===== src/rtl/lfsr_decrypt_engine.sv =====
// LFSR stream-cipher decryptor: recovers tap/seed from the all-space preamble,
// decrypts a 64-byte block from data memory and writes the space-stripped plaintext back.
module lfsr_decrypt_engine #(
  parameter int unsigned MSG_BASE = 64,
  parameter int unsigned OUT_BASE = 0,
  parameter int unsigned OUT_LEN  = 41
) (
  input  logic       CLK,
  input  logic       start,
  output logic [7:0] mem_addr,
  output logic       mem_wr_en,
  output logic [7:0] mem_wdata,
  input  logic [7:0] mem_rdata,
  output logic       done,
  output logic       err,
  output logic [2:0] tap_idx
);

  localparam int unsigned CNT_W  = $clog2(OUT_LEN + 1);
  localparam int unsigned IDX_W  = 6;
  localparam logic [7:0]  SPACE  = 8'h20;
  localparam logic [7:0]  TAPS [8] = '{8'he1, 8'hd4, 8'hc6, 8'hb8, 8'hb4, 8'hb2, 8'hfa, 8'hf3};

  typedef enum logic [2:0] {
    S_LOAD, S_SEARCH, S_DEC_RD, S_DEC_WR, S_PAD, S_DONE
  } state_t;

  state_t             state;
  logic               phase;
  logic [2:0]         ld_idx;
  logic [7:0]         kbuf [8];
  logic [2:0]         pidx;
  logic [7:0]         lfsr;
  logic [IDX_W-1:0]   i_cnt;
  logic [CNT_W-1:0]   wcnt;
  logic               strip;

  logic               match;
  logic [7:0]         plain;
  logic               keep;
  logic               dec_wr;
  logic [CNT_W-1:0]   wcnt_inc;
  logic [CNT_W-1:0]   wcnt_next;

  function automatic logic [7:0] lfsr_step(input logic [7:0] s, input logic [7:0] tap);
    return {s[6:0], ^(s & tap)};
  endfunction

  // Candidate tap must reproduce the whole recovered keystream prefix
  always_comb begin
    match = 1'b1;
    for (int j = 0; j < 7; j++) begin
      if (lfsr_step(kbuf[j], TAPS[pidx]) != kbuf[j+1]) match = 1'b0;
    end
  end

  assign plain     = mem_rdata ^ lfsr;
  assign keep      = !(strip && (plain == SPACE));
  assign dec_wr    = (state == S_DEC_WR) && keep && (wcnt < CNT_W'(OUT_LEN));
  assign wcnt_inc  = wcnt + CNT_W'(1);
  assign wcnt_next = dec_wr ? wcnt_inc : wcnt;

  // Write data comes straight from the read port in DEC_WR, so the strobe is combinational
  assign mem_wr_en = !start && (dec_wr || (state == S_PAD));
  assign mem_wdata = !mem_wr_en ? 8'h00 : ((state == S_PAD) ? SPACE : plain);

  always_ff @(posedge CLK) begin
    if (start) begin
      state    <= S_LOAD;
      phase    <= 1'b0;
      ld_idx   <= '0;
      for (int j = 0; j < 8; j++) kbuf[j] <= '0;
      pidx     <= '0;
      lfsr     <= '0;
      i_cnt    <= '0;
      wcnt     <= '0;
      strip    <= 1'b1;
      done     <= 1'b0;
      err      <= 1'b0;
      tap_idx  <= '0;
      mem_addr <= 8'(MSG_BASE);
    end else begin
      case (state)
        S_LOAD: begin
          if (!phase) begin
            phase <= 1'b1;
          end else begin
            kbuf[ld_idx] <= mem_rdata ^ SPACE;
            phase        <= 1'b0;
            mem_addr     <= mem_addr + 8'd1;
            ld_idx       <= ld_idx + 3'd1;
            if (ld_idx == 3'd7) state <= S_SEARCH;
          end
        end
        S_SEARCH: begin
          if (kbuf[0] == 8'h00) begin
            err   <= 1'b1;
            done  <= 1'b1;
            state <= S_DONE;
          end else if (match) begin
            tap_idx  <= pidx;
            lfsr     <= kbuf[0];
            mem_addr <= 8'(MSG_BASE);
            state    <= S_DEC_RD;
          end else if (pidx == 3'd7) begin
            err   <= 1'b1;
            done  <= 1'b1;
            state <= S_DONE;
          end else begin
            pidx <= pidx + 3'd1;
          end
        end
        S_DEC_RD: begin
          mem_addr <= 8'(OUT_BASE) + 8'(wcnt);
          state    <= S_DEC_WR;
        end
        S_DEC_WR: begin
          lfsr <= lfsr_step(lfsr, TAPS[tap_idx]);
          if (keep) strip <= 1'b0;
          wcnt <= wcnt_next;
          if (wcnt_next == CNT_W'(OUT_LEN)) begin
            done  <= 1'b1;
            state <= S_DONE;
          end else if (i_cnt == IDX_W'(63)) begin
            mem_addr <= 8'(OUT_BASE) + 8'(wcnt_next);
            state    <= S_PAD;
          end else begin
            i_cnt    <= i_cnt + IDX_W'(1);
            mem_addr <= 8'(MSG_BASE) + 8'(i_cnt) + 8'd1;
            state    <= S_DEC_RD;
          end
        end
        S_PAD: begin
          wcnt     <= wcnt_inc;
          mem_addr <= mem_addr + 8'd1;
          if (wcnt_inc == CNT_W'(OUT_LEN)) begin
            done  <= 1'b1;
            state <= S_DONE;
          end
        end
        S_DONE: begin
          done <= 1'b1;
        end
        default: state <= S_DONE;
      endcase
    end
  end

endmodule


===== config.mk =====
export PLATFORM = ihp-sg13g2
export DESIGN_NAME = lfsr_decrypt_engine
export DESIGN_NICKNAME = d
export VERILOG_FILES = /design/src/rtl/lfsr_decrypt_engine.sv
export SDC_FILE = /design/constraint.sdc
export NUM_CORES = 1
export LEC_CHECK = 0
export ABC_AREA = 1
export BUFFER_PORTS_ARGS = -buffer_cell sg13g2_buf_2
export CORE_UTILIZATION = 40
export CTS_BUF_LIST = sg13g2_buf_16
export CTS_CLUSTER_DIAMETER = 50
export DETAILED_ROUTE_END_ITERATION = 8
export HOLD_SLACK_MARGIN = 0.03
export SLEW_MARGIN = 20
export SYNTH_ARGS = -nofsm -noshare
export SYNTH_HDL_FRONTEND = slang
export SYNTH_SLANG_ARGS = --single-unit

===== constraint.sdc =====
create_clock -name CLK -period 5.9 [get_ports CLK]
set_input_delay 1.77 -clock CLK [delete_from_list [all_inputs] [get_ports CLK]]
set_output_delay 1.77 -clock CLK [all_outputs]
set_load 0.01 [all_outputs]

* Yosys cells after proc, flatten, opt, wreduce, memory -nomap -nowiden
Memory sizes are Yosys's and may differ from the RTL's.
Cells that the tools add are included.
** Storage, ports and cells
- Register bits :: 44
- Bits in writable memories :: 64
- Memory bits (read-only) :: 128
- Input port bits :: 10
- Output and inout bits :: 22
- Word-level logic and storage cells :: 155
- Memories :: 3
** Cells by class
- $add $sub $neg :: 7
- Order comparisons :: 3
- Eq/ne operators :: 29
- Mux-type cells :: 49
- Bitwise logic cells :: 19
- Reduce and logical (&&, ||, !) cells :: 33
** Memories
- (name not given) :: depth 8, width 8, read ports 1, clocked after Yosys merged registers in 0, wr ports 0, line 118 : lfsr <= lfsr_step(lfsr, TAPS[tap_idx]);
- (name not given) :: depth 8, width 8, read ports 1, clocked after Yosys merged registers in 0, wr ports 0, line 53 : if (lfsr_step(kbuf[j], TAPS[pidx]) != kbuf[j+1]) match = 1'b0;
- kbuf :: depth 8, width 8, read ports 8, clocked after Yosys merged registers in 0, wr ports 8, line 31 : logic [7:0] kbuf [8];
** Operators by type and width (count)
- 8-bit two-way mux :: 14
- 8-bit AND :: 8
- 8-bit parity :: 8
- 8-bit inequality test :: 7
- 8-bit case mux with 5 select lines :: 1
- 3-bit two-way mux :: 9
- 1-bit two-way mux :: 20
- 6-bit equality test, second input constant :: 3
- 3-bit case mux with 6 select lines :: 1
- 8-bit by 1-bit adder with 8-bit output, second input constant :: 2
- 8-bit case mux with 2 select lines :: 1
- 5-bit AND reduction :: 3
- 6-bit by 1-bit adder with 6-bit output, second input constant :: 2
- 3-bit equality test, second input constant :: 4
- 6-bit case mux with 2 select lines :: 1
- 3-bit AND reduction :: 4
- 2-bit inequality test, second input constant :: 5
- 7-bit by 6-bit adder with 8-bit output, first input constant :: 1
- 8-bit by 6-bit equality test with 1-bit output, second input constant :: 1
- 4-bit >= comparator, second input constant :: 2
- 8-bit zero test :: 1
- 1-bit inverter :: 8
- 3-bit inverter with 4-bit output :: 2
- 8-bit OR reduction :: 1
- other kinds (19) :: 31

* Logic depth before layout (Yosys ltp)
Gate-level depths: netlist (run 1).
- Word-level depth :: 17
- Mapped depth :: 23
- Mapped depth without buffers :: 20

* Least setup slack after synthesis (run 1)
OpenSTA, ideal clock, no wires.
- Path kind :: input -> output
- From :: input mem_rdata[5]
- To :: output mem_wdata[1]
- Arrival time :: 2.832 ns
- Data required time :: 4.130 ns
- Setup slack :: 1.298 ns
- Stages on the path :: 12
- Buffers on the path :: 2
- Cells stage by stage :: buf_8 xor2_1 nand2_1 nor3_1 nand3_1 nand3_1 buf_4 inv_2 nor2_1 nor2_1 nand2_1 nor2_1
** On the way
- Longest elaborated chain between the ends :: 9
** RTL lines
- from (decl) :: line 13 : input logic [7:0] mem_rdata,
- 8-bit bitwise XOR :: line 57 : assign plain = mem_rdata ^ lfsr;
- 8-bit by 6-bit equality test with 1-bit output :: line 58 : assign keep = !(strip && (plain == SPACE));
- 1-bit logical AND :: line 58
- 1-bit zero test :: line 58
- 1-bit logical AND (2 in a row) :: line 59 : assign dec_wr = (state == S_DEC_WR) && keep && (wcnt < CNT_W'(OUT_LEN));
- 1-bit logical OR :: line 64 : assign mem_wr_en = !start && (dec_wr || (state == S_PAD));
- 1-bit logical AND :: line 64
- net mem_wr_en :: line 11 : output logic mem_wr_en,
- 8-bit two-way mux :: line 65 : assign mem_wdata = !mem_wr_en ? 8'h00 : ((state == S_PAD) ? SPACE : plain);
- to (decl) :: line 12 : output logic [7:0] mem_wdata,
The timed path passes the listed nets, and every way through them passes these cells.

* Worst setup path after layout (run 1)
- From :: input mem_rdata[7]
- To :: output mem_wdata[6]
** On the way
- Longest elaborated chain between the ends :: 9
** RTL lines (line)
- 8-bit bitwise XOR :: 57
- 8-bit by 6-bit equality test with 1-bit output :: 58
- 1-bit logical AND :: 58
- 1-bit zero test :: 58
- 1-bit logical AND (2 in a row) :: 59
- 1-bit logical OR :: 64
- 1-bit logical AND :: 64
- 8-bit two-way mux :: 65
No other way between the ends.

==> flow_summary.json, run 1 <==
{
  "status": "finished with violations",
  "cts_buffers": 17,
  "crit_type": "input pin to primary output",
  "ys_seq_elements": 108,
  "drive_gt1_share_pct": 7.562,
  "dr_wl_metal3_um": 12230,
  "crit_buf_inv": 3,
  "cts_hold_buf": 0,
  "syn_avg_cell_area_um2": 12.95,
  "hold_class": "register to register",
  "die_area_um2": 47330,
  "end_kind": "primary output",
  "synthToLayoutAreaGrowth_pct": 11.99,
  "cts_sinks": 108,
  "synth_ff_type": "dfrbpq_1",
  "violations": "max-fanout violations",
  "start_kind": "input pin",
  "fin_util_pct": 46.19,
  "power.density_nw_per_um2": 163.0,
  "r2r_end": "lfsr[5]",
  "antenna_cells": 0,
  "skew_ns": 0.005797,
  "final_area_um2": 14930,
  "ys_warn_count": 1,
  "min_period_ns": 4.736,
  "wl_metal4_um": 662,
  "firstDrtPassIters": 4,
  "ant_nets": 0,
  "tightest_slew_ns": 0.3901,
  "grt_pass1_vias": 6491,
  "yosysSeqAreaShare_pct": 39.69,
  "ios": 32,
  "slew_viol_final": 0,
  "drcViolationCount": 0,
  "setup.worst_path.start": "mem_rdata[7]",
  "crit_end": "mem_wdata[6]",
  "grt_pass1_wl_um": 42570,
  "rows": 47,
  "worstReg2RegStart": "pidx[1]",
  "drt_iter0_markers": 340,
  "fin_nets": 1185,
  "track_usage_pct": 7.754,
  "critical_path.top_delay_family": "simple AND/OR/NAND/NOR gates",
  "htree_levels": 4,
  "n_tap_cell": 0,
  "grt_start_max_net_pins": 17,
  "gp_congestion": 0.4618,
  "clock_path_buffers": 2,
  "start_util_pct": 41.25,
  "wire_per_inst_um": 23.17,
  "worst-path-stages": 11,
  "setup_violations": 0,
  "rsz0062_at_grt": "false",
  "path_max_fanout": 7,
  "drv_fanout": 1,
  "slew_headroom_pct": 84.44,
  "die_w_um": 217.6,
  "clock_latency_ns": 0.22,
  "cts_tree": "built",
  "arrival_ns": 2.97,
  "grt_overflow_total": 0,
  "hold_ws_ns": 0.2960,
  "grt_antenna_before_repair": 0,
  "dp_hpwl_um": 22050,
  "num_vias": 6587,
  "wl_metal2_um": 14380,
  "setup-tns-final_ns": 0,
  "power_leakage_nw": 1132,
  "path_clk_slew_ns": 0.02,
  "cap_violations": 0,
  "placed_area_um2": 14140,
  "synthesis.area_um2": 13330,
  "fp.dieH_um": 217.6,
  "ys_types": 29,
  "r2r_setup_slack_ns": 3.28,
  "cts_root_buffer": "buf_16",
  "ff2ff_path_depth": 17,
  "required_ns": 4.13,
  "period_share_pct": 80.27,
  "ctsResizeCount": 0,
  "fmax_mhz": 211.1,
  "vias_per_cell": 5.596,
  "postCtsSetupBuffers": 0,
  "critPathMaxStageDelay_ns": 0.21,
  "crit_chain": "buf_2, xor2_1, nor3_1, nand3_1, nand3_1, inv_2, nor2_1, nor2_1, nand2_1, nor2b_1, buf_2",
  "ir_drop_v": 0.001899,
  "design.core.area_um2": 32320,
  "crit_path_top_delay_cell": "nor2_1",
  "syn_inst": 1029,
  "portBuffers": 31,
  "finalHoldViolCount": 0,
  "routed_wl_um": 27270
}
metal layers:
layer / share of wire [%] / vias to the layer above / global-route usage, %
Metal1: - / 3563 / -
Metal4: 2.4 / 0 / 0.1484
Metal5: 0 / - / 0
Metal2: 53 / 2910 / 18.96
Metal3: 45 / 114 / 12.59
cell usage in the layout (no fill, tap or decap), drive strengths merged:
cell type	n
nand2	282
inv	114
o21ai	110
dfrbpq	108
tiehi	108
nor2	99
buf	74
nand3	53
a21oi	52
xnor2	50
xor2	36
nor3	27
nor2b	24
a22oi	12
nand2b	11
nand4	7
and2	3
nor4	2
a21o	2
a221oi	2
nand3b	1
synthesized netlist by cell type (4+ instances only):
library cell | number | area [µm²]
inv_1 | 106 | 577.0
xnor2_1 | 50 | 725.8
a22oi_1 | 12 | 130.2
buf_2 | 4 | 36.29
nor2b_1 | 23 | 208.7
o21ai_1 | 110 | 997.9
dfrbpq_1 | 108 | 5291
nand4_1 | 7 | 76.20
nand2_2 | 23 | 250.4
nand2_1 | 259 | 1880
inv_2 | 4 | 29.03
a21oi_1 | 51 | 462.7
nand2b_1 | 11 | 99.79
buf_4 | 7 | 101.6
xor2_1 | 36 | 522.5
nor3_1 | 27 | 244.9
buf_1 | 19 | 137.9
buf_8 | 7 | 165.1
nor2_2 | 12 | 130.6
nor2_1 | 87 | 631.4
nand3_1 | 53 | 480.8
kinds of logic (layout without fill, tap and decap cells):
family	Yosys count	after routing	share of synthesized area, %
and+or+nand+nor	509	509	30.58
DFF	108	108	39.69
buffers and inverters	147	188	7.854
other	1	108	0.05445
xor gates and xnor gates	86	86	9.365
AOI/OAI and AO/OA	178	178	12.45
tightest hold or removal path: stages, from the launching register on:
cell      delay, ns
dfrbpq_1       0.17
nand2_1        0.04
o21ai_1        0.04
worst min path at each step:
stage | startpoint | endpoint | slack (ns) | cells after the start
detailed placement | kbuf[7][2] | kbuf[7][2] | 0.29 | 2
CTS | kbuf[7][2] | kbuf[7][2] | 0.30 | 2
finish | kbuf[7][2] | kbuf[7][2] | 0.30 | 2
global placement | done | done | 0.29 | 2
floorplan | kbuf[7][2] | kbuf[7][2] | 0.27 | 2
global route | kbuf[7][2] | kbuf[7][2] | 0.31 | 2
area by class of cell:
cell class / instances / area [µm²]
sequential: 108 / 5291
inverter: 110 / 606.0
tie: 108 / 783.8
fill: 2050 / 17390
timing repair buffer: 57 / 469.9
clock buffer: 17 / 771.1
clock inverter: 4 / 21.77
multi-input combinational: 773 / 6985
metrics by stage:
stage               total power [mW]  instances  setup slack [ns]
floorplan                      1.663       1136             1.298
global route                   2.563       1177             1.022
CTS                            2.444       1177             1.160
finish                         2.433       1177             1.164
global placement               1.796       1156             1.196
detailed placement             1.807       1156             1.166
where the power goes:
group	internal, mW	switching (mW)	total (mW)
clock network	0.418	0.213	0.632
logic	0.226	0.381	0.607
registers	1.12	0.0740	1.19
flip-flops by register name, summed over array words and instances, names as in the netlist:
| register | flops |
|---|---|
| kbuf | 64 |
| lfsr | 8 |
| mem_addr | 8 |
| i_cnt | 6 |
| wcnt | 6 |
| ld_idx | 3 |
| pidx | 3 |
| state | 3 |
| tap_idx | 3 |
| done | 1 |
| err | 1 |
| phase | 1 |
| strip | 1 |
Power figures use the tool's default switching activity.
==> run 2, diff against run 1 <==
==> constraint.sdc (replaced) <==
create_clock -name CLK -period 4.7 [get_ports CLK]
set_input_delay 1.41 -clock CLK [delete_from_list [all_inputs] [get_ports CLK]]
set_output_delay 1.41 -clock CLK [all_outputs]
set_load 0.01 [all_outputs]
==> run 2 against run 1 <==
  * The flow still finishes with violations (max-fanout violations)
  * Global-route usage barely moved
  * First-iteration DRC count rose by 9.4%
  * Via count rose by 1.0%
  * Routed wire length rose by 0.31%
  * Utilization did not move
  * Sequential share of layout area did not move
  * Largest power group unchanged
  * Largest cell class unchanged
  * Clock power rose by 26%
  * Non-clock buffer count did not move
  * Total power rose by 26%
  * Die area did not move
==> flow_summary.json, run 2 (synthesis gave the netlist of run 1 again) <==
{
  "wire_per_inst_um": 23.24,
  "drt_iter0_markers": 372,
  "worstReg2RegStart": "pidx[0]",
  "ff2ff_path_depth": 18,
  "n_tap_cell": 0,
  "fmax_mhz": 248.3,
  "violations": "max-fanout violations",
  "num_vias": 6655,
  "gp_congestion": 0.4590,
  "drv_fanout": 1,
  "clock_latency_ns": 0.22,
  "fin_nets": 1185,
  "drive_gt1_share_pct": 7.562,
  "rows": 47,
  "htree_levels": 4,
  "cap_violations": 0,
  "fillCellCount": 2026,
  "required_ns": 3.29,
  "die_area_um2": 47330,
  "ant_nets": 0,
  "top_regs": "kbuf (64), lfsr (8), mem_addr (8)",
  "hold_class": "register to register",
  "status": "finished with violations",
  "grt_overflow_total": 0,
  "finalHoldViolCount": 0,
  "setup-tns-final_ns": 0,
  "cts_sinks": 108,
  "power.density_nw_per_um2": 204.7,
  "fin_util_pct": 46.19,
  "arrival_ns": 2.62,
  "r2r_setup_slack_ns": 2.05,
  "cts_tree": "built",
  "final_cells": 1177,
  "firstDrtPassIters": 4,
  "routed_wl_um": 27350,
  "dp_hpwl_um": 21890,
  "fp.dieH_um": 217.6,
  "grt_antenna_before_repair": 0,
  "path_max_fanout": 7,
  "ios": 32,
  "power_leakage_nw": 1135,
  "cts_hold_buf": 0,
  "crit_end": "mem_wdata[1]",
  "start_util_pct": 41.25,
  "synthToLayoutAreaGrowth_pct": 11.99,
  "p_seq_share_pct": 49.1,
  "design.core.area_um2": 32320,
  "ir_drop_v": 0.01214,
  "skew_ns": 0.006763,
  "r2r_end": "lfsr[3]",
  "setup.worst_path.start": "mem_rdata[7]",
  "slew_headroom_pct": 83.63,
  "setup_violations": 0,
  "tightest_slew_ns": 0.4104,
  "min_period_ns": 4.028,
  "crit_type": "input pin to primary output",
  "portBuffers": 31,
  "pwr-share-comb_pct": 24.9,
  "drcViolationCount": 0,
  "switching_share_pct": 27.51,
  "p_int_mw": 2.214,
  "cts_buffers": 17,
  "slew_viol_final": 0,
  "clock_power_share_pct": 26.0,
  "period_share_pct": 85.69,
  "start_kind": "input pin",
  "top_register": "kbuf",
  "hold_ws_ns": 0.2976,
  "grt_start_max_net_pins": 17,
  "die_w_um": 217.6,
  "track_usage_pct": 7.742,
  "ctsResizeCount": 0,
  "postCtsSetupBuffers": 0,
  "power.switching_uw": 840.7,
  "mostFrequentLayoutCells": "nand2_1 (259), inv_1 (110), o21ai_1 (110)",
  "end_kind": "primary output",
  "vias_per_cell": 5.654,
  "largest_reg_flops": 64,
  "grt_pass1_wl_um": 42730,
  "cts_root_buffer": "buf_16",
  "dp.cells": 1156,
  "grt_pass1_vias": 6457,
  "path_clk_slew_ns": 0.03,
  "final_common_cell": "nand2_1",
  "antenna_cells": 0,
  "rsz0062_at_grt": "false",
  "clock_path_buffers": 2
}
run 2: worst min-delay path by stage:
| stage | from | to | slack (ns) | cells past startpoint |
|---|---|---|---|---|
| global placement | done | done | 0.29 | 2 |
| finish | done | done | 0.30 | 2 |
| detailed placement | done | done | 0.29 | 2 |
| global route | done | done | 0.32 | 2 |
| floorplan | kbuf[7][2] | kbuf[7][2] | 0.27 | 2 |
| CTS | done | done | 0.30 | 2 |
run 2: cell type report:
cell class | count | area [µm²] | area share (%)
clock buffer | 17 | 771.1 | 5.165
timing repair buffer | 57 | 469.9 | 3.148
sequential | 108 | 5291 | 35.44
clock inverter | 4 | 21.77 | 0.1458
inverter | 110 | 606.0 | 4.059
multi-input combinational | 773 | 6985 | 46.79
tie | 108 | 783.8 | 5.250
run 2: worst max-delay path: stages:
cell     delay, ns
buf_2         0.08
xor2_1        0.12
nor3_1        0.15
nand3_1       0.14
nand3_1       0.08
inv_2         0.05
nor2_1        0.21
nor2_1        0.09
nand2_1       0.13
nor2_1        0.06
buf_2         0.09
run 2: routing by layer:
metal,track usage [%],up-vias,routed length (µm)
Metal5,0,-,2
Metal4,0,2,779
Metal3,12.64,115,12320
Metal2,18.98,2988,14250
Metal1,-,3550,-
run 2: through the flow:
stage	area (µm²)	power, mW	setup WS (ns)
global placement	14140	2.255	0.7045
finish	14930	3.056	0.6725
detailed placement	14140	2.267	0.6808
global route	14930	3.215	0.5291
floorplan	14110	2.087	0.8184
CTS	14930	3.064	0.6766
run 2: power by group through the flow:
stage	sequential [mW]	clock, mW	combinational [mW]
2_1_floorplan	1.46	0	0.625
3_3_place_gp	1.51	0	0.747
3_5_place_dp	1.51	0	0.757
4_1_cts	1.50	0.803	0.761
5_1_grt	1.51	0.833	0.868
6_report	1.50	0.794	0.762
==> run 3, diff against run 2 <==
--- a/config.mk
+++ b/config.mk
@@ -8,7 +8,6 @@
 export ABC_AREA = 1
 export BUFFER_PORTS_ARGS = -buffer_cell sg13g2_buf_2
 export CORE_UTILIZATION = 40
-export CTS_BUF_LIST = sg13g2_buf_16
 export CTS_CLUSTER_DIAMETER = 50
 export DETAILED_ROUTE_END_ITERATION = 8
 export HOLD_SLACK_MARGIN = 0.03
==> run 3 against run 2 <==
  * The flow still finishes with violations (max-fanout violations)
  * Final cell count is the same
  * Non-clock buffer count is the same
  * Utilization shrank 0.067 points
  * Total power shrank 0.55%
  * Hold slack gained 0.00060 ns
  * Flip-flop and latch count is the same
  * First-iteration DRC count grew 5.9%
  * Clock-buffer cell count is the same
  * Critical endpoint unchanged
  * Largest power group unchanged
  * Highest routed layer is now Metal4
==> flow_summary.json, run 3 (synthesis gave the netlist of run 1 again) <==
{
  "arrival_ns": 2.62,
  "critPathMaxStageDelay_ns": 0.21,
  "final_common_cell": "nand2_1",
  "firstDrtPassIters": 7,
  "rows": 47,
  "period_share_pct": 85.80,
  "crit_chain": "buf_2, xor2_1, nor3_1, nand3_1, nand3_1, inv_2, nor2_1, nor2_1, nand2_1, nor2_1, buf_2",
  "fp.dieH_um": 217.6,
  "violations": "max-fanout violations",
  "crit_path_top_delay_cell": "nor2_1",
  "path_max_fanout": 7,
  "synthToLayoutAreaGrowth_pct": 11.83,
  "dp.cells": 1156,
  "routed_wl_um": 27250,
  "top_regs": "kbuf (64), lfsr (8), mem_addr (8)",
  "wire_per_inst_um": 23.15,
  "setup-tns-final_ns": 0,
  "n_tap_cell": 0,
  "fin_nets": 1185,
  "top_register": "kbuf",
  "tightest_slew_ns": 0.4042,
  "htree_levels": 4,
  "grt_overflow_total": 0,
  "vias_per_cell": 5.665,
  "grt_start_max_net_pins": 17,
  "postCtsSetupBuffers": 0,
  "crit_top_cell": "nor2_1",
  "start_util_pct": 41.25,
  "final_cells": 1177,
  "post-place-ws_ns": 0.6808,
  "path_clk_slew_ns": 0.03,
  "crit_type": "input pin to primary output",
  "drive_gt1_share_pct": 7.562,
  "design.core.area_um2": 32320,
  "grt_pass1_wl_um": 42650,
  "cts_hold_buf": 0,
  "required_ns": 3.29,
  "cap_violations": 0,
  "grt_antenna_before_repair": 0,
  "slew_viol_final": 0,
  "ir_drop_v": 0.01214,
  "fmax_mhz": 248.0,
  "cts_buffers": 17,
  "status": "finished with violations",
  "mostFrequentLayoutCells": "nand2_1 (259), inv_1 (110), o21ai_1 (110)",
  "track_usage_pct": 7.722,
  "dp_hpwl_um": 21890,
  "antenna_cells": 0,
  "start_kind": "input pin",
  "clock_path_buffers": 2,
  "cts_sinks": 108,
  "num_vias": 6668,
  "hold_class": "register to register",
  "power_leakage_nw": 1136,
  "slew_headroom_pct": 83.88,
  "grt_pass1_vias": 6459,
  "drcViolationCount": 0,
  "largest_reg_flops": 64,
  "ant_nets": 0,
  "ios": 32,
  "finalPower_mw": 3.039,
  "rsz0062_at_grt": "false",
  "skew_ns": 0.006720,
  "fillCellCount": 2027,
  "drt_iter0_markers": 394,
  "die_w_um": 217.6,
  "cts_root_buffer": "buf_8",
  "setup_violations": 0,
  "clock_latency_ns": 0.30,
  "power.density_nw_per_um2": 203.9,
  "portBuffers": 31,
  "end_kind": "primary output",
  "setup_ws_ns": 0.6675,
  "cts_tree": "built",
  "die_area_um2": 47330,
  "fin_util_pct": 46.12,
  "gp_congestion": 0.4590,
  "min_period_ns": 4.032,
  "finalHoldViolCount": 0,
  "ctsResizeCount": 0,
  "drv_fanout": 1
}
run 3: routing by layer:
layer,up-vias,global-route usage (%),routed length (µm)
Metal1,3549,-,-
Metal2,2997,18.93,14160
Metal3,122,12.61,12370
Metal4,0,0,718
Metal5,-,0,0
run 3: path summary, 6_finish.rpt:
path | startpoint | to | slack (ns) | cells after the start
min | done | done | 0.30 | 2
max | mem_rdata[7] | mem_wdata[1] | 0.67 | 11
min reg2reg | done | done | 0.30 | 2
max reg2reg | pidx[0] | lfsr[3] | 2.07 | 18
run 3: critical path, delay by kind of cell:
family                 cells  cell delay (ns)
AND/OR/NAND/NOR            7             0.86
XOR/XNOR                   1             0.13
buffers and inverters      3             0.22
run 3: report_power, final:
part | switching (mW) | internal [mW]
Combinational | 0.479 | 0.284
Sequential | 0.0937 | 1.40
Clock | 0.265 | 0.512
Total | 0.838 | 2.20
run 3: area by class of cell:
cell class,instances,area [µm²],area share [%]
Clock inverter,4,21.77,0.1461
Sequential cell,108,5291,35.49
Timing Repair Buffer,57,469.9,3.152
Tie cell,108,783.8,5.258
Inverter,110,606.0,4.065
Multi-Input combinational cell,773,6985,46.86
Clock buffer,17,749.3,5.027
run 3: through the flow:
step | hold WS [ns] | cell area [µm²]
after floorplan | 0.2679 | 14110
after global placement | 0.2861 | 14140
after detailed placement | 0.2908 | 14140
after CTS | 0.2999 | 14910
after global routing | 0.3181 | 14910
final | 0.2982 | 14910
